File: src/rtl/store_write_buffer.sv
// Store write buffer: queues execute-stage stores, drains them to data
// memory over valid/ack, and forwards the newest pending data to loads.
module store_write_buffer #(
  parameter int Data_Width = 32,
  parameter int Addr_Width = 32,
  parameter int Depth      = 4
) (
  input  logic                       clk,
  input  logic                       rst_n,
  input  logic                       StoreEn,
  input  logic [Addr_Width-1:0]      StoreAddr,
  input  logic [Data_Width-1:0]      StoreData,
  output logic                       StoreReady,
  output logic                       MemWriteEn,
  output logic [Addr_Width-1:0]      MemAddr,
  output logic [Data_Width-1:0]      MemWriteData,
  input  logic                       MemAck,
  input  logic [Addr_Width-1:0]      LoadAddr,
  output logic                       ForwardHit,
  output logic [Data_Width-1:0]      ForwardData,
  output logic                       Empty,
  output logic [$clog2(Depth):0]     Count
);

  localparam int PW = $clog2(Depth);
  localparam int CW = PW + 1;

  logic [Addr_Width-1:0] addr_q [Depth];
  logic [Data_Width-1:0] data_q [Depth];
  logic [Depth-1:0]      valid_q, valid_d;
  logic [PW-1:0]         wptr_q, wptr_d;
  logic [PW-1:0]         rptr_q, rptr_d;
  logic [CW-1:0]         count_q, count_d;

  logic enq, deq;

  assign StoreReady = (count_q < CW'(Depth));
  assign Empty      = (count_q == '0);
  assign Count      = count_q;
  assign MemWriteEn = !Empty;

  assign enq = StoreEn && StoreReady;
  assign deq = MemWriteEn && MemAck;

  // Head entry presented to memory; zero when nothing is pending.
  always_comb begin
    MemAddr      = '0;
    MemWriteData = '0;
    if (!Empty) begin
      MemAddr      = addr_q[rptr_q];
      MemWriteData = data_q[rptr_q];
    end
  end

  // Pointer, count and valid-bit next state.
  always_comb begin
    wptr_d  = wptr_q;
    rptr_d  = rptr_q;
    count_d = count_q;
    valid_d = valid_q;
    if (deq) begin
      valid_d[rptr_q] = 1'b0;
      rptr_d          = rptr_q + 1'b1;
    end
    if (enq) begin
      valid_d[wptr_q] = 1'b1;
      wptr_d          = wptr_q + 1'b1;
    end
    unique case (1'b1)
      (enq && !deq): count_d = count_q + 1'b1;
      (deq && !enq): count_d = count_q - 1'b1;
      default:       count_d = count_q;
    endcase
  end

  // Control state registers.
  always_ff @(posedge clk or negedge rst_n) begin
    if (!rst_n) begin
      wptr_q  <= '0;
      rptr_q  <= '0;
      count_q <= '0;
      valid_q <= '0;
    end else begin
      wptr_q  <= wptr_d;
      rptr_q  <= rptr_d;
      count_q <= count_d;
      valid_q <= valid_d;
    end
  end

  // Entry payload; contents are qualified by valid_q so no reset needed.
  always_ff @(posedge clk) begin
    if (enq) begin
      addr_q[wptr_q] <= StoreAddr;
      data_q[wptr_q] <= StoreData;
    end
  end

  // Oldest-to-youngest scan so the youngest match overwrites older ones.
  always_comb begin
    ForwardHit  = 1'b0;
    ForwardData = '0;
    for (int k = Depth; k >= 1; k--) begin
      logic [PW-1:0] idx;
      idx = wptr_q - PW'(k);
      if (valid_q[idx] && (addr_q[idx] == LoadAddr)) begin
        ForwardHit  = 1'b1;
        ForwardData = data_q[idx];
      end
    end
  end

endmodule

File: config.mk
export PLATFORM = asap7
export DESIGN_NAME = store_write_buffer
export DESIGN_NICKNAME = d
export VERILOG_FILES = /design/src/rtl/store_write_buffer.sv
export SDC_FILE = /design/constraint.sdc
export NUM_CORES = 1
export LEC_CHECK = 0
export BUFFER_PORTS_ARGS = -buffer_cell BUFx2_ASAP7_75t_R
export CORE_UTILIZATION = 30
export CORNER = BC
export CTS_BUF_LIST = BUFx4_ASAP7_75t_R BUFx8_ASAP7_75t_R
export DETAILED_ROUTE_END_ITERATION = 16
export PLACE_DENSITY_LB_ADDON = 0.1
export SYNTH_ARGS = -nofsm -noshare
export SYNTH_HDL_FRONTEND = slang
export SYNTH_SLANG_ARGS = --single-unit
File: constraint.sdc
# times in ps, capacitances in fF
create_clock -name clk -period 380 [get_ports clk]
set_input_delay 57 -clock clk [delete_from_list [all_inputs] [get_ports clk]]
set_output_delay 57 -clock clk [all_outputs]
set_load 1 [all_outputs]
File: asap7_excerpts/config.mk
# Some lines of asap7/config.mk
# A value set with ?= is a default, which the design's own settings replace.
export DONT_USE_CELLS          = *x1p*_ASAP7* *xp*_ASAP7*
export DONT_USE_CELLS          += SDF* ICG*
export PLACE_DENSITY ?= 0.60
export MIN_ROUTING_LAYER       ?= M2
export MIN_CLK_ROUTING_LAYER   ?= M4
export MAX_ROUTING_LAYER       ?= M7
File: asap7_excerpts/tech.lef
# Some lines of asap7/lef/asap7_tech_1x_201209.lef
LAYER M1
  TYPE ROUTING ;
  DIRECTION VERTICAL ;
  PITCH 0.036 ;
  WIDTH 0.018 ;
END M1
LAYER M2
  TYPE ROUTING ;
  DIRECTION HORIZONTAL ;
  WIDTH 0.018 ;
  PITCH 0.045 0.036 ;
END M2
LAYER M3
  TYPE ROUTING ;
  DIRECTION VERTICAL ;
  PITCH 0.036 ;
  WIDTH 0.018 ;
END M3
LAYER M4
  TYPE ROUTING ;
  DIRECTION HORIZONTAL ;
  PITCH 0.048 ;
  WIDTH 0.024 ;
END M4
LAYER M5
  TYPE ROUTING ;
  DIRECTION VERTICAL ;
  PITCH 0.048 ;
  WIDTH 0.024 ;
END M5
LAYER M6
  TYPE ROUTING ;
  DIRECTION HORIZONTAL ;
  PITCH 0.064 ;
  WIDTH 0.032 ;
END M6
LAYER M7
  TYPE ROUTING ;
  DIRECTION VERTICAL ;
  PITCH 0.064 ;
  WIDTH 0.032 ;
  TYPE ROUTING ;
  DIRECTION VERTICAL ;
END M7
# Some lines of asap7/lef/asap7sc7p5t_28_R_1x_220121a.lef
SITE asap7sc7p5t
  CLASS CORE ;
  SIZE 0.054 BY 0.270 ;
END asap7sc7p5t
File: asap7_excerpts/setRC.tcl
# Some lines of asap7/setRC.tcl
# Resistance in kohm and capacitance in fF, per um of wire. Final timing uses extracted values instead.
set_layer_rc -layer M2 -resistance 4.62311E-02 -capacitance 1.84542E-01
set_layer_rc -layer M3 -resistance 3.63251E-02 -capacitance 1.53955E-01
set_layer_rc -layer M4 -resistance 2.03083E-02 -capacitance 1.89434E-01
set_layer_rc -layer M5 -resistance 1.93005E-02 -capacitance 1.71593E-01
set_layer_rc -layer M6 -resistance 1.18619E-02 -capacitance 1.76146E-01
set_layer_rc -layer M7 -resistance 1.25311E-02 -capacitance 1.47030E-01
set_wire_rc -signal -resistance 3.23151E-02 -capacitance 1.73323E-01
set_wire_rc -clock -resistance 5.13971E-02 -capacitance 1.44549E-01
File: asap7_excerpts/cells.lib
/* An excerpt, not the whole library; the values are those that the flow read. Cells: for some kinds
   of gate, the type with the most instances after synthesis (run 1). It also covers part of the
   worst setup path after layout (run 1). Delay tables are given for some arcs of that path. Of an
   arc's conditions, only those that set its delay on the path are kept. Units and nominal
   conditions, the same in each file, are given once. Other cells, attributes and tables are
   omitted. */
/* asap7/lib/NLDM/asap7sc7p5t_AO_RVT_FF_nldm_211120.lib.gz */
library (asap7sc7p5t_AO_RVT_FF_nldm_211120) {
  delay_model : table_lookup;
  capacitive_load_unit (1,ff);
  leakage_power_unit : "1pW";
  time_unit : "1ps";
  voltage_unit : "1V";
  nom_temperature : 0;
  nom_voltage : 0.77;
  operating_conditions (PVT_0P77V_0C) {
    process : 1;
    temperature : 0;
    voltage : 0.77;
  }
  lu_table_template (delay_template_7x7_x1) {
    variable_1 : input_net_transition;
    variable_2 : total_output_net_capacitance;
  }
  cell (AO21x1_ASAP7_75t_R) {
    area : 0.08748;
    leakage_power () {
      value : 82.0151;
    }
    pin (Y) {
      direction : output;
      function : "(A1 * A2) + (B)";
      max_capacitance : 46.08;
    }
    pin (A1) {
      direction : input;
      capacitance : 0.620008;
    }
    pin (A2) {
      direction : input;
      capacitance : 0.634173;
    }
    pin (B) {
      direction : input;
      capacitance : 0.634463;
    }
  }
  cell (AOI22x1_ASAP7_75t_R) {
    area : 0.1458;
    pin (Y) {
      direction : output;
      function : "(!A1 * !B1) + (!A1 * !B2) + (!A2 * !B1) + (!A2 * !B2)";
      max_capacitance : 46.08;
      timing () {
        related_pin : "A1";
        timing_sense : negative_unate;
        timing_type : combinational;
        when : "(A2 * !B1 * B2)";
        cell_rise (delay_template_7x7_x1) {
          index_1 ("5, 10, 20, 40, 80, 160, 320");
          index_2 ("0.72, 1.44, 2.88, 5.76, 11.52, 23.04, 46.08");
          values ( \
            "8.9362, 10.8335, 14.4998, 21.8148, 36.3995, 65.5489, 123.84", \
            "10.4653, 12.3534, 16.0783, 23.3847, 37.9256, 67.0788, 125.331", \
            "13.2401, 15.4422, 19.155, 26.5343, 41.1224, 70.1051, 128.306", \
            "17.2569, 20.0183, 24.8198, 33.1039, 47.7775, 76.7941, 134.913", \
            "22.781, 26.391, 32.4865, 43.3369, 60.4482, 89.5906, 147.263", \
            "31.0054, 35.4368, 43.4653, 57.3503, 79.4644, 115.2, 174.116", \
            "43.5991, 49.511, 59.6274, 77.1541, 106.175, 152.011, 224.572" \
          );
        }
      }
    }
    pin (A1) {
      direction : input;
      capacitance : 1.19891;
    }
    pin (A2) {
      direction : input;
      capacitance : 1.33496;
    }
    pin (B1) {
      direction : input;
      capacitance : 1.10319;
    }
    pin (B2) {
      direction : input;
      capacitance : 1.24856;
    }
  }
}
/* asap7/lib/NLDM/asap7sc7p5t_INVBUF_RVT_FF_nldm_220122.lib.gz */
library (asap7sc7p5t_INVBUF_RVT_FF_nldm_211120) {
  lu_table_template (delay_template_7x7_x1) {
    variable_1 : input_net_transition;
    variable_2 : total_output_net_capacitance;
  }
  cell (BUFx2_ASAP7_75t_R) {
    area : 0.0729;
    pin (Y) {
      direction : output;
      function : "A";
      max_capacitance : 92.16;
      timing () {
        related_pin : "A";
        timing_sense : positive_unate;
        timing_type : combinational;
        cell_rise (delay_template_7x7_x1) {
          index_1 ("5, 10, 20, 40, 80, 160, 320");
          index_2 ("1.44, 2.88, 5.76, 11.52, 23.04, 46.08, 92.16");
          values ( \
            "12.833, 15.1458, 19.2469, 27.0069, 42.2618, 72.6543, 133.354", \
            "14.375, 16.6819, 20.7855, 28.5441, 43.7948, 74.1835, 134.892", \
            "17.1077, 19.4002, 23.4934, 31.2509, 46.5124, 76.8973, 137.61", \
            "20.8177, 23.184, 27.2907, 35.1222, 50.3904, 80.7705, 141.482", \
            "25.6039, 28.1015, 32.3042, 40.0777, 55.4388, 85.8452, 146.558", \
            "31.6728, 34.398, 38.8072, 46.5747, 61.8341, 92.0182, 152.527", \
            "38.4882, 41.6179, 46.4592, 54.3858, 69.8277, 100.137, 160.306" \
          );
        }
      }
    }
    pin (A) {
      direction : input;
      capacitance : 0.577042;
    }
  }
}
/* asap7/lib/NLDM/asap7sc7p5t_OA_RVT_FF_nldm_211120.lib.gz */
library (asap7sc7p5t_OA_RVT_FF_nldm_211120) {
  cell (OA211x2_ASAP7_75t_R) {
    area : 0.11664;
    leakage_power () {
      value : 109.87;
    }
    pin (Y) {
      direction : output;
      function : "(A1 * B * C) + (A2 * B * C)";
      max_capacitance : 92.16;
    }
    pin (A1) {
      direction : input;
      capacitance : 0.541166;
    }
    pin (A2) {
      direction : input;
      capacitance : 0.570419;
    }
    pin (B) {
      direction : input;
      capacitance : 0.437017;
    }
    pin (C) {
      direction : input;
      capacitance : 0.447261;
    }
  }
}
/* asap7/lib/NLDM/asap7sc7p5t_SIMPLE_RVT_FF_nldm_211120.lib.gz */
library (asap7sc7p5t_SIMPLE_RVT_FF_nldm_250407) {
  lu_table_template (delay_template_7x7) {
    variable_1 : input_net_transition;
    variable_2 : total_output_net_capacitance;
  }
  cell (NAND2x1_ASAP7_75t_R) {
    area : 0.08748;
    cell_leakage_power : 73.0228;
    leakage_power () {
      value : 73.0228;
    }
    pin (Y) {
      direction : output;
      function : "(!A) + (!B)";
      max_capacitance : 46.08;
    }
    pin (A) {
      direction : input;
      capacitance : 1.07898;
    }
    pin (B) {
      direction : input;
      capacitance : 1.08055;
    }
  }
  cell (OR4x1_ASAP7_75t_R) {
    area : 0.10206;
    pin (Y) {
      direction : output;
      function : "(A) + (B) + (C) + (D)";
      max_capacitance : 46.08;
      timing () {
        related_pin : "D";
        timing_sense : positive_unate;
        timing_type : combinational;
        cell_fall (delay_template_7x7) {
          index_1 ("5, 10, 20, 40, 80, 160, 320");
          index_2 ("0.72, 1.44, 2.88, 5.76, 11.52, 23.04, 46.08");
          values ( \
            "25.4774, 28.3551, 33.0621, 40.9857, 55.1036, 82.0395, 135.341", \
            "26.2724, 29.148, 33.85, 41.7729, 55.8902, 82.8226, 136.125", \
            "27.7786, 30.6621, 35.3639, 43.2724, 57.4055, 84.3501, 137.654", \
            "30.1552, 33.0999, 37.8695, 45.8455, 59.9948, 86.9274, 140.229", \
            "33.5614, 36.5843, 41.473, 49.6212, 63.9987, 91.0379, 144.367", \
            "39.403, 42.5948, 47.7187, 56.1561, 70.6351, 97.8213, 151.307", \
            "50.4451, 53.9127, 59.4377, 68.282, 83.3181, 110.779, 164.325" \
          );
        }
      }
    }
    pin (A) {
      direction : input;
      capacitance : 0.65693;
    }
    pin (B) {
      direction : input;
      capacitance : 0.613645;
    }
    pin (C) {
      direction : input;
      capacitance : 0.612334;
    }
    pin (D) {
      direction : input;
      capacitance : 0.630443;
    }
  }
}
/* asap7/lib/NLDM/asap7sc7p5t_SEQ_RVT_FF_nldm_220123.lib */
library (asap7sc7p5t_SEQ_RVT_FF_nldm_220123) {
  cell (DFFHQNx1_ASAP7_75t_R) {
    area : 0.2916;
    leakage_power () {
      value : 150.698;
    }
    pin (QN) {
      direction : output;
      function : "IQN";
      max_capacitance : 46.08;
    }
    pin (CLK) {
      direction : input;
      capacitance : 0.52201;
    }
    pin (D) {
      direction : input;
      capacitance : 0.62135;
    }
    ff (IQN,IQNN) {
      clocked_on : "CLK";
      next_state : "!D";
    }
  }
}
Use of the excerpt's cells after synthesis (run 1) --
Instances and area:
- AO21x1 | number 505, total area 44.177 µm²
- NAND2x1 | number 376, total area 32.892 µm²
- OA211x2 | number 322, total area 37.558 µm²
- DFFHQNx1 | number 256, total area 74.650 µm²
- BUFx2 | number 223, total area 16.257 µm²
- AOI22x1 | number 43, total area 6.269 µm²
- OR4x1 | number 11, total area 1.123 µm²
- types not in the excerpt (36) | number 1280, total area 126.511 µm²
- total | number 3016, total area 339.437 µm²

Cell delays on the worst setup path of the routed design (run 1) --
With extracted wires. A load is pins plus wire; the timer also models wire resistance, so a delay can differ from the table's value at that load.
Launch: path type register to output, launch clock arrival 65.8 ps
Arcs:
- DFFASRHQNx1 | timing arc CLK to QN, transitions rise to fall, input wire delay 0.0 ps, input slew 11.1 ps, load 2.16 fF, arc delay 45.4 ps, output arrival 111.1 ps
- BUFx6f | timing arc A to Y, transitions fall to fall, input wire delay 0.2 ps, input slew 23.5 ps, load 20.96 fF, arc delay 22.8 ps, output arrival 134.1 ps
- BUFx12f | timing arc A to Y, transitions fall to fall, input wire delay 4.4 ps, input slew 27.8 ps, load 23.02 fF, arc delay 20.8 ps, output arrival 159.2 ps
- BUFx3 | timing arc A to Y, transitions fall to fall, input wire delay 8.5 ps, input slew 30.7 ps, load 4.75 fF, arc delay 22.5 ps, output arrival 190.2 ps
- NAND2x1 | timing arc B to Y, transitions fall to rise, input wire delay 0.8 ps, input slew 12.9 ps, load 1.24 fF, arc delay 10.1 ps, output arrival 201.1 ps
- OA211x2 | timing arc B to Y, transitions rise to rise, input wire delay 0.1 ps, input slew 14.9 ps, load 0.92 fF, arc delay 21.0 ps, output arrival 222.2 ps
- AO21x1 | timing arc B to Y, transitions rise to rise, input wire delay 0.1 ps, input slew 8.5 ps, load 1.36 fF, arc delay 13.2 ps, output arrival 235.5 ps
- XNOR2x2 | timing arc B to Y, transitions rise to fall, input wire delay 0.2 ps, input slew 11.4 ps, load 1.03 fF, arc delay 25.3 ps, output arrival 261.0 ps
- OR4x1 | timing arc D to Y, transitions fall to fall, input wire delay 0.1 ps, input slew 7.5 ps, load 2.36 fF, arc delay 31.5 ps, output arrival 292.6 ps
- OR4x2 | timing arc B to Y, transitions fall to fall, input wire delay 0.7 ps, input slew 19.1 ps, load 4.25 fF, arc delay 37.8 ps, output arrival 331.1 ps
- BUFx6f | timing arc A to Y, transitions fall to fall, input wire delay 1.7 ps, input slew 21.7 ps, load 9.82 fF, arc delay 18.8 ps, output arrival 351.5 ps
- AND2x4 | timing arc A to Y, transitions fall to fall, input wire delay 2.5 ps, input slew 15.9 ps, load 9.28 fF, arc delay 21.9 ps, output arrival 375.9 ps
- BUFx6f | timing arc A to Y, transitions fall to fall, input wire delay 0.9 ps, input slew 16.8 ps, load 12.54 fF, arc delay 18.1 ps, output arrival 394.8 ps
- AOI22x1 | timing arc A1 to Y, transitions fall to rise, input wire delay 5.0 ps, input slew 21.9 ps, load 0.74 fF, arc delay 13.7 ps, output arrival 413.5 ps
- BUFx2 | timing arc A to Y, transitions rise to rise, input wire delay 0.1 ps, input slew 15.6 ps, load 1.26 fF, arc delay 15.6 ps, output arrival 429.1 ps
At the end point: arrival time 429.3 ps, data required time 323.0 ps, path slack -106.3 ps

==> flow_summary.rst, run 1 <==
.. list-table::
   :header-rows: 1

   * - Metric
     - Value
   * - Buffers added on ports
     - 202
   * - Final #Nets
     - 3343
   * - Core Region
     - 0.00112 sq mm
   * - Part of the total power dissipated in the clock network
     - 7.5%
   * - Final Wtd Congestion
     - 0.633
   * - Count of pins on the block boundary
     - 203
   * - Total number of clock tree sinks
     - 267
   * - Number of buffers on the longest clock path
     - 3
   * - Slowest cell on the critical path
     - DFFASRHQNx1
   * - TritonCTS Buffers
     - 36
   * - Post-synthesis register bit count
     - 267
   * - Post-synth top area share
     - 22.0%
   * - Top fanout value on the critical path
     - 26
   * - Final-report max-slew violation count
     - 0
   * - Avg WL per Cell
     - 3.18 microns
   * - Crit-path most repeated cell
     - BUFx6f
   * - Net Sw Frac
     - 41.3%
   * - Detailed Routing Iterations Pass 1
     - 4
   * - Sequential fraction of design power
     - 21.0%
   * - Hold path cells
     - 2
   * - Post-route DRC
     - 0
   * - Pin count of the biggest net entering global routing
     - 140
   * - Data arrival time of the critical path
     - 429 ps
   * - Setup Viol. Count Final
     - 33
   * - Clock period minus final worst setup slack
     - 486 ps
   * - Routed wl M4
     - 804 microns
   * - Starting utilization of the core area
     - 30.2%
   * - Measured slew at the worst slew-check pin
     - 313 ps
   * - DRT iter0 DRCs
     - 686
   * - Synthesized area per cell
     - 0.113 sq um
   * - Overflow left after global routing
     - 0
   * - Clock skew
     - 3.65 ps
   * - CTS tree
     - done
   * - Total inserted antenna cells
     - 0
   * - M2 Routed Length
     - 4.68 mm
   * - Post-route insts no fill
     - 3572
   * - Combinational power share
     - 71.5%
   * - Die ar.
     - 0.00127 sq mm
   * - Fin. Hold Viols
     - 0
   * - Vias per cell
     - 8.13
   * - Post-route ant nets
     - 0
   * - Post-synthesis instance area
     - 339 sq um
   * - Leakage power
     - 250 nW
   * - Number of distinct library cells after synthesis
     - 43
   * - Yosys warns
     - 1
   * - Die Wd
     - 35.6 microns
   * - Summed negative setup slack over all endpoints
     - -3457 ps
   * - Instance count after placement with tap cells included
     - 3501
   * - Worst-skew pair later-pin latency
     - 67 ps
   * - MaxCap Viol Count
     - 0
   * - CP startpoint kind
     - register
   * - Power dissipated by switching net loads
     - 5.26 mW
   * - Area growth from synthesis to layout
     - 11.2%
   * - Max-slew headroom
     - 2.14%
   * - Pwr/cell area
     - 33700 mW/mm^2
   * - Post-synthesis cell count
     - 3016
   * - DRT Wirelength
     - 11.4 mm
   * - Cell at the root of the clock tree
     - BUFx8
   * - Setup repair after global routing missed its margin
     - yes
   * - Capturing element type of the critical path
     - output port
   * - Worst setup path class
     - reg -> out
   * - Stage delay of the slowest cell on the critical path
     - 45 ps
   * - Leading cell types by total area after synthesis
     - DFFHQNx1 22%, AO21x1 13%, OA211x2 11%
   * - Final critical-path share of the clock period
     - 128%
   * - Min-Delay Path Class
     - in -> reg
   * - Overall track demand over capacity in global routing
     - 10.4%
   * - Die extent in y
     - 35.6 microns
   * - Via count of the first global-routing pass
     - 25.4k
   * - Most used flip-flop cell after synthesis
     - DFFHQNx1
   * - Vias
     - 29.0k
   * - Maximum vdd ir drop
     - 0.0104 V
   * - Layout cell share with drive strength beyond 1
     - 42.1%
   * - Post-layout total power
     - 12.7 mW
   * - Achievable clock frequency
     - 2060 MHz
   * - Int Pwr
     - 7.47 mW
   * - FFs w/ async S/R, synth
     - 4.12%
   * - Global-route wire length before repair
     - 16.1 mm
   * - Largest area contributor in the synthesized netlist
     - DFFHQNx1
   * - Failing checks
     - setup timing
   * - Cells along the critical path
     - BUFx6f > BUFx12f > BUFx3 > NAND2x1 > OA211x2 > AO21x1 > XNOR2x2 > OR4x1 > OR4x2 > BUFx6f > AND2x4 > BUFx6f > AOI22x1 > BUFx2
   * - Final HPWL DP
     - 8.49 mm
   * - Level count of the clock H-tree
     - 2
   * - Number of cell rows
     - 124
   * - Outcome
     - finished, violations left
   * - Post-layout worst setup margin
     - -106 ps
   * - Sequential share of the synthesized area
     - 23.2%
   * - Worst-case setup slack after placement
     - -36.1 ps
   * - Wire length on M3
     - 5.49 mm
   * - Endpoint required time on the critical path
     - 323 ps
   * - Clock transition at path regs
     - 11 ps
   * - Worst Reg2Reg Path Length in Cells
     - 7
==> layout by cell type, fill, tap and decap left out, drive strengths merged, types with 21 or more instances in the layout <==
master  count
OA211     322
OAI21      93
AOI21      21
OA21      203
OR3        32
DFFHQN    256
NOR2      190
NAND3      37
AND2      192
AND4       51
OR2        45
INV       215
NAND2     376
BUF       508
XNOR2      61
AOI22      43
AO21      505
==> worst max-delay path: cells and delay by family, from the launching register on <==
kind / cells / cell delay (ps)
flops: 1 / 45
buf+inv: 6 / 118
xor+xnor: 1 / 25
simple gates: 4 / 101
compound gates: 3 / 48
==> cell families (layout without fill, tap and decap cells) <==
kind of cell           count (synthesis)  count (layout)  share of synthesized area (%)
AO/OA/AOI/OAI                       1237            1237                           38.4
XOR/XNOR                              71              71                           3.37
buffers and inverters                488             723                           9.23
flip-flops                           267             267                           23.2
other                                  1              11                         0.0129
AND/OR/NAND/NOR                      952             952                           25.8
==> final timing paths <==
check	from	to	slack [ps]
min	StoreAddr[9]	addr_q[3][9]	7
min reg2reg	valid_q[0]	valid_q[0]	46
min in group asynchronous	rst_n	rptr_q[0]	15
max reg2reg	wptr_q[0]	addr_q[3][22]	81
max in group asynchronous	rst_n	rptr_q[1]	326
max	wptr_q[0]	ForwardData[20]	-106
==> through the flow <==
step | cell area (sq um) | hold slack (ps) | util, %
6_report | 378 | 7.41 | 33.6
3_5_place_dp | 367 | 43.3 | 32.6
2_1_floorplan | 340 | 39.7 | -
4_1_cts | 377 | 0.0520 | 33.5
5_1_grt | 378 | 1.86 | 33.6
3_3_place_gp | 367 | 43.6 | 32.6
==> power groups by stage <==
stage                     sequential, mW  clock, mW  combinational (mW)
after floorplan                     2.64          0                7.28
after global placement              2.71          0                8.96
after detailed placement            2.71          0                8.97
after CTS                           2.68      0.972                9.03
after global routing                2.72       1.01                9.45
final                               2.68      0.954                9.09
==> cell usage after synthesis, drive strengths merged (10+ instances only) <==
library cell	instances
BUF	276
AOI21	21
XOR2	10
OA211	322
INV	212
AO21	505
AOI22	43
OR2	45
OAI21	93
XNOR2	61
AND4	51
OR3	32
DFFHQN	256
NAND2	376
NOR2	190
OA21	203
OR4	11
AND2	192
AND5	10
DFFASRHQN	11
NAND3	37
==> flip-flops by register name, indices dropped and copies added, names as in the netlist <==
| register | flops |
|---|---|
| addr_q | 128 |
| wptr_q | 2 |
| Count | 3 |
| rptr_q | 2 |
| data_q | 128 |
| valid_q | 4 |
==> metal layers <==
metal | vias to the layer above | track usage [%]
M7 | - | 0
M6 | 2 | 0
M5 | 6 | 2.58
M4 | 209 | 1.97
M3 | 1499 | 21.3
M2 | 16384 | 24.4
M1 | 10927 | -
==> timing repair <==
| action | in CTS | in global routing |
|---|---|---|
| hold endpoints to repair | 29 | 0 |
| hold buffers | 11 | 0 |
| setup buffers | 2 | 1 |
| endpoints found under the setup margin | 33 | 33 |
| resized for setup | 10 | 6 |
| gates cloned | 1 | 0 |
| pin swaps | 2 | 0 |
==> cell type report <==
cell class                      count  area (sq um)
Clock buffer                       53          8.11
Clock inverter                      3         0.233
Fill cell                        5612           747
Inverter                          212          9.35
Multi-Input combinational cell   2260           229
Sequential cell                   267          78.8
Tap cell                          311          9.07
Tie cell                           11         0.481
Timing Repair Buffer              455          42.0
No activity file was read; power rests on OpenSTA's default activity.
==> run 2: changes to the inputs <==
Clock period 380 ps to 630 ps, I/O delays scaled along.
==> flow_summary.rst, run 2 (synthesis results as in run 1) <==
.. list-table::
   :header-rows: 1

   * - Metric
     - Value
   * - Die ar.
     - 0.00127 sq mm (unchanged)
   * - Number of buffers and inverters on the critical path
     - 4 (-2)
   * - Via count of the first global-routing pass
     - 24.5k (-3.8%)
   * - Crit-path most repeated cell
     - AO21x1
   * - Setup repair after global routing missed its margin
     - no
   * - Clock transition at path regs
     - 12 ps (about the same)
   * - Summed negative setup slack over all endpoints
     - -34.5 ps (+3423 ps)
   * - Leakage power
     - 237 nW (-5.2%)
   * - Clock period minus final worst setup slack
     - 634 ps
   * - Count of pins on the block boundary
     - 203 (unchanged)
   * - Most common cell after layout, fill and taps aside
     - AO21x1
   * - Avg WL per Cell
     - 3.37 microns (+6.0%)
   * - Clock skew
     - 4.32 ps (+0.667 ps)
   * - Setup slack on the worst flop-to-flop path
     - 136 ps (+55 ps)
   * - CP startpoint kind
     - register
   * - Post-route insts no fill
     - 3406 (-4.6%)
   * - Cell at the root of the clock tree
     - BUFx8
   * - Origin of the critical flop-to-flop path
     - wptr_q[0]
   * - Final #Nets
     - 3168 (-5.2%)
   * - Cells along the critical path
     - BUFx10 > OA211x2 > AO21x1 > XOR2x2 > OR4x1 > OR5x1 > OR4x2 > BUFx6f > BUFx3 > AO21x1 > AOI22x1 > BUFx2
   * - Worst setup path class
     - reg -> out
   * - Worst-skew pair later-pin latency
     - 67 ps (about the same)
   * - Layout filler cell count
     - 5593 (-0.34%)
   * - Instance count after placement with tap cells included
     - 3305 (-5.6%)
   * - Stage delay of the slowest cell on the critical path
     - 75 ps (+30 ps)
   * - Final critical-path share of the clock period
     - 101%
   * - Post-route ant nets
     - 0 (unchanged)
   * - Number of hold buffers added after CTS
     - 0 (-11)
   * - Failing checks
     - setup timing
   * - Capturing element type of the critical path
     - output port
   * - Final Wtd Congestion
     - 0.635 (+0.28%)
   * - Level count of the clock H-tree
     - 2 (unchanged)
   * - Data arrival time of the critical path
     - 540 ps (+110 ps)
   * - DRT Wirelength
     - 11.5 mm (+1.0%)
   * - Total number of clock tree sinks
     - 267 (unchanged)
   * - Achievable clock frequency
     - 1580 MHz
   * - MaxCap Viol Count
     - 0 (unchanged)
   * - Maximum vdd ir drop
     - 0.00650 V (-38%)
   * - Slowest cell on the critical path
     - OA211x2
   * - Post-route DRC
     - 0 (unchanged)
   * - Final-report max-slew violation count
     - 0 (unchanged)
   * - Measured slew at the worst slew-check pin
     - 264 ps (-48.7 ps)
   * - Total inserted antenna cells
     - 0 (unchanged)
   * - Fin. Hold Viols
     - 0 (unchanged)
   * - Overflow left after global routing
     - 0 (unchanged)
   * - CP top delay family
     - compound AO/OA/AOI/OAI gates
   * - Die extent in y
     - 35.6 microns (unchanged)
   * - Most frequent cells in the layout
     - 505 x AO21x1, 370 x NAND2x1, 322 x OA211x2
   * - Core Region
     - 0.00112 sq mm (unchanged)
   * - Overall track demand over capacity in global routing
     - 10.2% (-0.22 points)
   * - Top fanout value on the critical path
     - 89 (+240%)
   * - Global-route wire length before repair
     - 15.7 mm (-2.4%)
   * - Endpoint required time on the critical path
     - 536 ps (+212 ps)
   * - Worst hold slack
     - 30.3 ps (+22.9 ps)
   * - Buffers added on ports
     - 202 (unchanged)
   * - Max-slew headroom
     - 17.4% (+15 points)
   * - Vias per cell
     - 8.32 (+2.4%)
   * - Starting utilization of the core area
     - 30.2% (unchanged)
   * - Worst Reg2Reg Path Length in Cells
     - 9 (+2)
   * - Pin count of the biggest net entering global routing
     - 213 (+52%)
   * - Vias
     - 28.3k (-2.4%)
   * - Top Registers
     - addr_q: 128 flops, data_q: 128 flops, valid_q: 4 flops
   * - Layout cell share with drive strength beyond 1
     - 39.2% (-2.9 points)
   * - Area growth from synthesis to layout
     - 7.16%
   * - Capture point of the worst reg-to-reg path
     - addr_q[0][15]
   * - Number of buffers on the longest clock path
     - 3 (unchanged)
   * - CTS tree
     - done
   * - Min-Delay Path Class
     - in -> async
   * - Number of cell rows
     - 124 (unchanged)
   * - Die Wd
     - 35.6 microns (unchanged)
   * - Pwr/cell area
     - 20700 mW/mm^2 (-39%)
   * - Post-layout worst setup margin
     - -4.00 ps (+102 ps)
   * - DRT iter0 DRCs
     - 682 (-0.58%)
   * - Outcome
     - finished, violations left
   * - Setup Viol. Count Final
     - 15 (-55%)
   * - TritonCTS Buffers
     - 38 (+5.6%)
   * - Post-layout total power
     - 7.53 mW (-41%)
   * - Final HPWL DP
     - 7.63 mm (-10%)
   * - Detailed Routing Iterations Pass 1
     - 6 (+2)
## run 2: worst max path at each step
stage	from	to	cells past startpoint
5_1_grt	wptr_q[1]	ForwardData[12]	12
3_5_place_dp	wptr_q[0]	ForwardData[12]	11
6_report	wptr_q[1]	ForwardData[29]	12
3_3_place_gp	wptr_q[0]	ForwardData[28]	11
4_1_cts	wptr_q[0]	ForwardData[12]	11
2_1_floorplan	LoadAddr[30]	ForwardHit	12
## run 2: stage by stage
step	area [sq um]	setup WS (ps)	util, %
after floorplan	340	220	-
after global placement	347	89.2	30.8
after detailed placement	347	85.9	30.8
after CTS	357	9.34	31.7
after global routing	364	3.89	32.3
final	364	-4.00	32.3
## run 2: power by group
group / total (mW) / switching, mW / internal (mW)
combinational: 5.23 / 2.46 / 2.77
sequential: 1.65 / 0.404 / 1.24
clock: 0.659 / 0.268 / 0.391
total: 7.53 / 3.13 / 4.40
## run 2: what timing repair did
| action | CTS | global route |
|---|---|---|
| endpoints found under the setup margin | 0 | 33 |
| setup buffers | 0 | 18 |
| resized for setup | 0 | 34 |
## run 2: area by class of cell
cell class / instances / area, sq um / area share [%]
Clock buffer: 63 / 9.71 / 2.67
Clock inverter: 4 / 0.335 / 0.0922
Inverter: 212 / 9.35 / 2.57
Multi-Input combinational cell: 2262 / 230 / 63.3
Sequential cell: 267 / 78.8 / 21.7
Tap cell: 311 / 9.07 / 2.49
Tie cell: 11 / 0.481 / 0.132
Timing Repair Buffer: 276 / 25.7 / 7.08
## run 2: routing by layer
metal / global-route usage [%] / wire length [microns] / vias to the layer above
M2: 23.3 / 4680 / 16053
M7: 0 / 0 / -
M4: 2.58 / 844 / 223
M1: - / - / 10591
M6: 0 / 0 / 0
M5: 2.58 / 406 / 2
M3: 20.8 / 5560 / 1466
==> run 3: changes to the inputs <==
Settings changed: RECOVER_POWER set to 25.
==> flow_summary.rst, run 3 (synthesis results as in run 1) <==
.. list-table::
   :header-rows: 1

   * - Metric
     - Value
   * - Stage delay of the slowest cell on the critical path
     - 75 ps (about the same)
   * - Most common cell after layout, fill and taps aside
     - AO21x1
   * - Post-layout total power
     - 7.55 mW (+0.16%)
   * - M2 Routed Length
     - 4.66 mm (-0.43%)
   * - Total number of clock tree sinks
     - 267 (unchanged)
   * - Worst-case setup slack after placement
     - 85.9 ps (unchanged)
   * - DRT Wirelength
     - 11.5 mm (about the same)
   * - Max-slew headroom
     - -17.8% (-35 points)
   * - Level count of the clock H-tree
     - 2 (unchanged)
   * - Global-route wire length before repair
     - 15.7 mm (unchanged)
   * - Die extent in y
     - 35.6 microns (unchanged)
   * - Leakage power
     - 236 nW (-0.17%)
   * - Most frequent cells in the layout
     - 505 x AO21x1, 370 x NAND2x1, 322 x OA211x2
   * - DRT iter0 DRCs
     - 689 (+1.0%)
   * - CTS tree
     - done
   * - Wire length on M3
     - 5.55 mm (about the same)
   * - Clock transition at path regs
     - 12 ps (about the same)
   * - Number of buffers on the longest clock path
     - 3 (unchanged)
   * - Final #Nets
     - 3168 (unchanged)
   * - Buffers added on ports
     - 202 (unchanged)
   * - Worst-skew pair later-pin latency
     - 67 ps (about the same)
   * - Cells along the critical path
     - BUFx10 > OA211x2 > AO21x1 > XOR2x2 > OR4x1 > OR5x1 > OR4x2 > BUFx6f > BUFx4f > AO21x1 > AOI22x1 > BUFx2
   * - Post-route DRC
     - 0 (unchanged)
   * - CP top delay family
     - compound AO/OA/AOI/OAI gates
   * - Total inserted antenna cells
     - 0 (unchanged)
   * - Number of buffers and inverters on the critical path
     - 4 (unchanged)
   * - Post-detailed-placement cell area
     - 347 sq um (unchanged)
   * - Pwr/cell area
     - 20800 mW/mm^2 (+0.22%)
   * - Achievable clock frequency
     - 1580 MHz (about the same)
   * - Vias per cell
     - 8.30 (-0.19%)
   * - Overflow left after global routing
     - 0 (unchanged)
   * - Core Region
     - 0.00112 sq mm (unchanged)
   * - Post-layout worst setup margin
     - -4.12 ps (-0.126 ps)
   * - Slowest cell on the critical path
     - OA211x2
   * - Fin. Hold Viols
     - 0 (unchanged)
   * - Clock skew
     - 3.83 ps (-0.494 ps)
   * - Top Registers
     - addr_q: 128 flops, data_q: 128 flops, valid_q: 4 flops
   * - Min-Delay Path Class
     - in -> async
   * - MaxCap Viol Count
     - 1 (+1)
   * - Final critical-path share of the clock period
     - 101% (about the same)
   * - Cell at the root of the clock tree
     - BUFx8
   * - Clock period minus final worst setup slack
     - 634 ps (+0.126 ps)
   * - Setup repair after global routing missed its margin
     - no
   * - Number of cell rows
     - 124 (unchanged)
   * - Worst Reg2Reg Path Length in Cells
     - 9 (unchanged)
   * - Data arrival time of the critical path
     - 540 ps (about the same)
   * - Final-report max-slew violation count
     - 87 (+87)
   * - Top fanout value on the critical path
     - 89 (unchanged)
   * - Via count of the first global-routing pass
     - 24.5k (unchanged)
   * - Capture point of the worst reg-to-reg path
     - addr_q[0][15]
   * - Origin of the critical flop-to-flop path
     - wptr_q[0]
   * - Failing checks
     - capacitance limit, slew limit, setup timing
   * - Setup Viol. Count Final
     - 15 (unchanged)
   * - Avg WL per Cell
     - 3.37 microns (about the same)
   * - Crit-path most repeated cell
     - AO21x1
   * - Layout filler cell count
     - 5599 (+0.11%)
   * - Endpoint required time on the critical path
     - 536 ps (about the same)
   * - Capturing element type of the critical path
     - output port
   * - Setup slack on the worst flop-to-flop path
     - 94 ps (-42 ps)
   * - Summed negative setup slack over all endpoints
     - -34.9 ps (-0.384 ps)
   * - Final cell area excluding filler cells
     - 364 sq um (about the same)
   * - Maximum vdd ir drop
     - 0.00665 V (+2.3%)
   * - Vias
     - 28.3k (-0.19%)
   * - CP startpoint kind
     - register
   * - Outcome
     - finished, violations left
   * - Routed wl M4
     - 863 microns (+2.3%)
   * - Number of hold buffers added after CTS
     - 0 (unchanged)
   * - Final Wtd Congestion
     - 0.635 (unchanged)
   * - Count of pins on the block boundary
     - 203 (unchanged)
   * - Worst setup path class
     - reg -> out
   * - Post-route ant nets
     - 0 (unchanged)
   * - Detailed Routing Iterations Pass 1
     - 4 (-2)
   * - Measured slew at the worst slew-check pin
     - 377 ps (+113 ps)
   * - TritonCTS Buffers
     - 38 (unchanged)
   * - Area growth from synthesis to layout
     - 7.10% (about the same)
   * - Final HPWL DP
     - 7.63 mm (unchanged)
   * - Die ar.
     - 0.00127 sq mm (unchanged)
   * - Die Wd
     - 35.6 microns (unchanged)
   * - Overall track demand over capacity in global routing
     - 10.2% (unchanged)
   * - Pin count of the biggest net entering global routing
     - 213 (unchanged)
   * - Starting utilization of the core area
     - 30.2% (unchanged)
   * - Layout cell share with drive strength beyond 1
     - 39.1% (-0.065 points)
   * - Post-route core utilization
     - 32.3% (about the same)
run 3: layer usage:
layer  global-route usage [%]  share of wire [%]  up-vias
M1                          -                  -    10591
M2                       23.3                 41    16016
M3                       20.8                 48     1444
M4                       2.58                7.5      229
M5                       2.58                3.5        0
M6                          0                  0        0
M7                          0                  0        -
run 3: cell type report:
class	instances	area, sq um	area share [%]
Timing Repair Buffer	276	25.6	7.05
Multi-Input combinational cell	2262	230	63.3
Clock buffer	63	9.71	2.67
Tap cell	311	9.07	2.49
Tie cell	11	0.481	0.132
Inverter	212	9.35	2.57
Sequential cell	267	78.8	21.7
Clock inverter	4	0.335	0.0922
run 3: metrics by stage:
stage	cells	hold WS, ps
after floorplan	3026	39.7
after global placement	3305	43.7
after detailed placement	3305	43.6
after CTS	3372	25.1
after global routing	3406	26.1
final	3406	30.4
run 3: timing repair:
action | 4_1_cts | 5_1_grt
gates resized for setup | 0 | 34
setup buffers | 0 | 18
endpoints found under the setup margin | 0 | 33
run 3: how the worst max path moves through the flow:
| stage | slack [ps] | to | from | cells after the start |
|---|---|---|---|---|
| floorplan | 220 | ForwardHit | LoadAddr[30] | 12 |
| global placement | 89 | ForwardData[28] | wptr_q[0] | 11 |
| detailed placement | 86 | ForwardData[12] | wptr_q[0] | 11 |
| CTS | 9 | ForwardData[12] | wptr_q[0] | 11 |
| global route | 4 | ForwardData[12] | wptr_q[1] | 12 |
| finish | -4 | ForwardData[26] | wptr_q[1] | 12 |
run 3: report_power, final:
| group | internal [mW] | total [mW] | leakage, nW | switching [mW] |
|---|---|---|---|---|
| logic | 2.78 | 5.24 | 187 | 2.46 |
| registers | 1.24 | 1.65 | 41.1 | 0.404 |
| clock network | 0.391 | 0.660 | 8.46 | 0.269 |
| total | 4.41 | 7.55 | 236 | 3.13 |
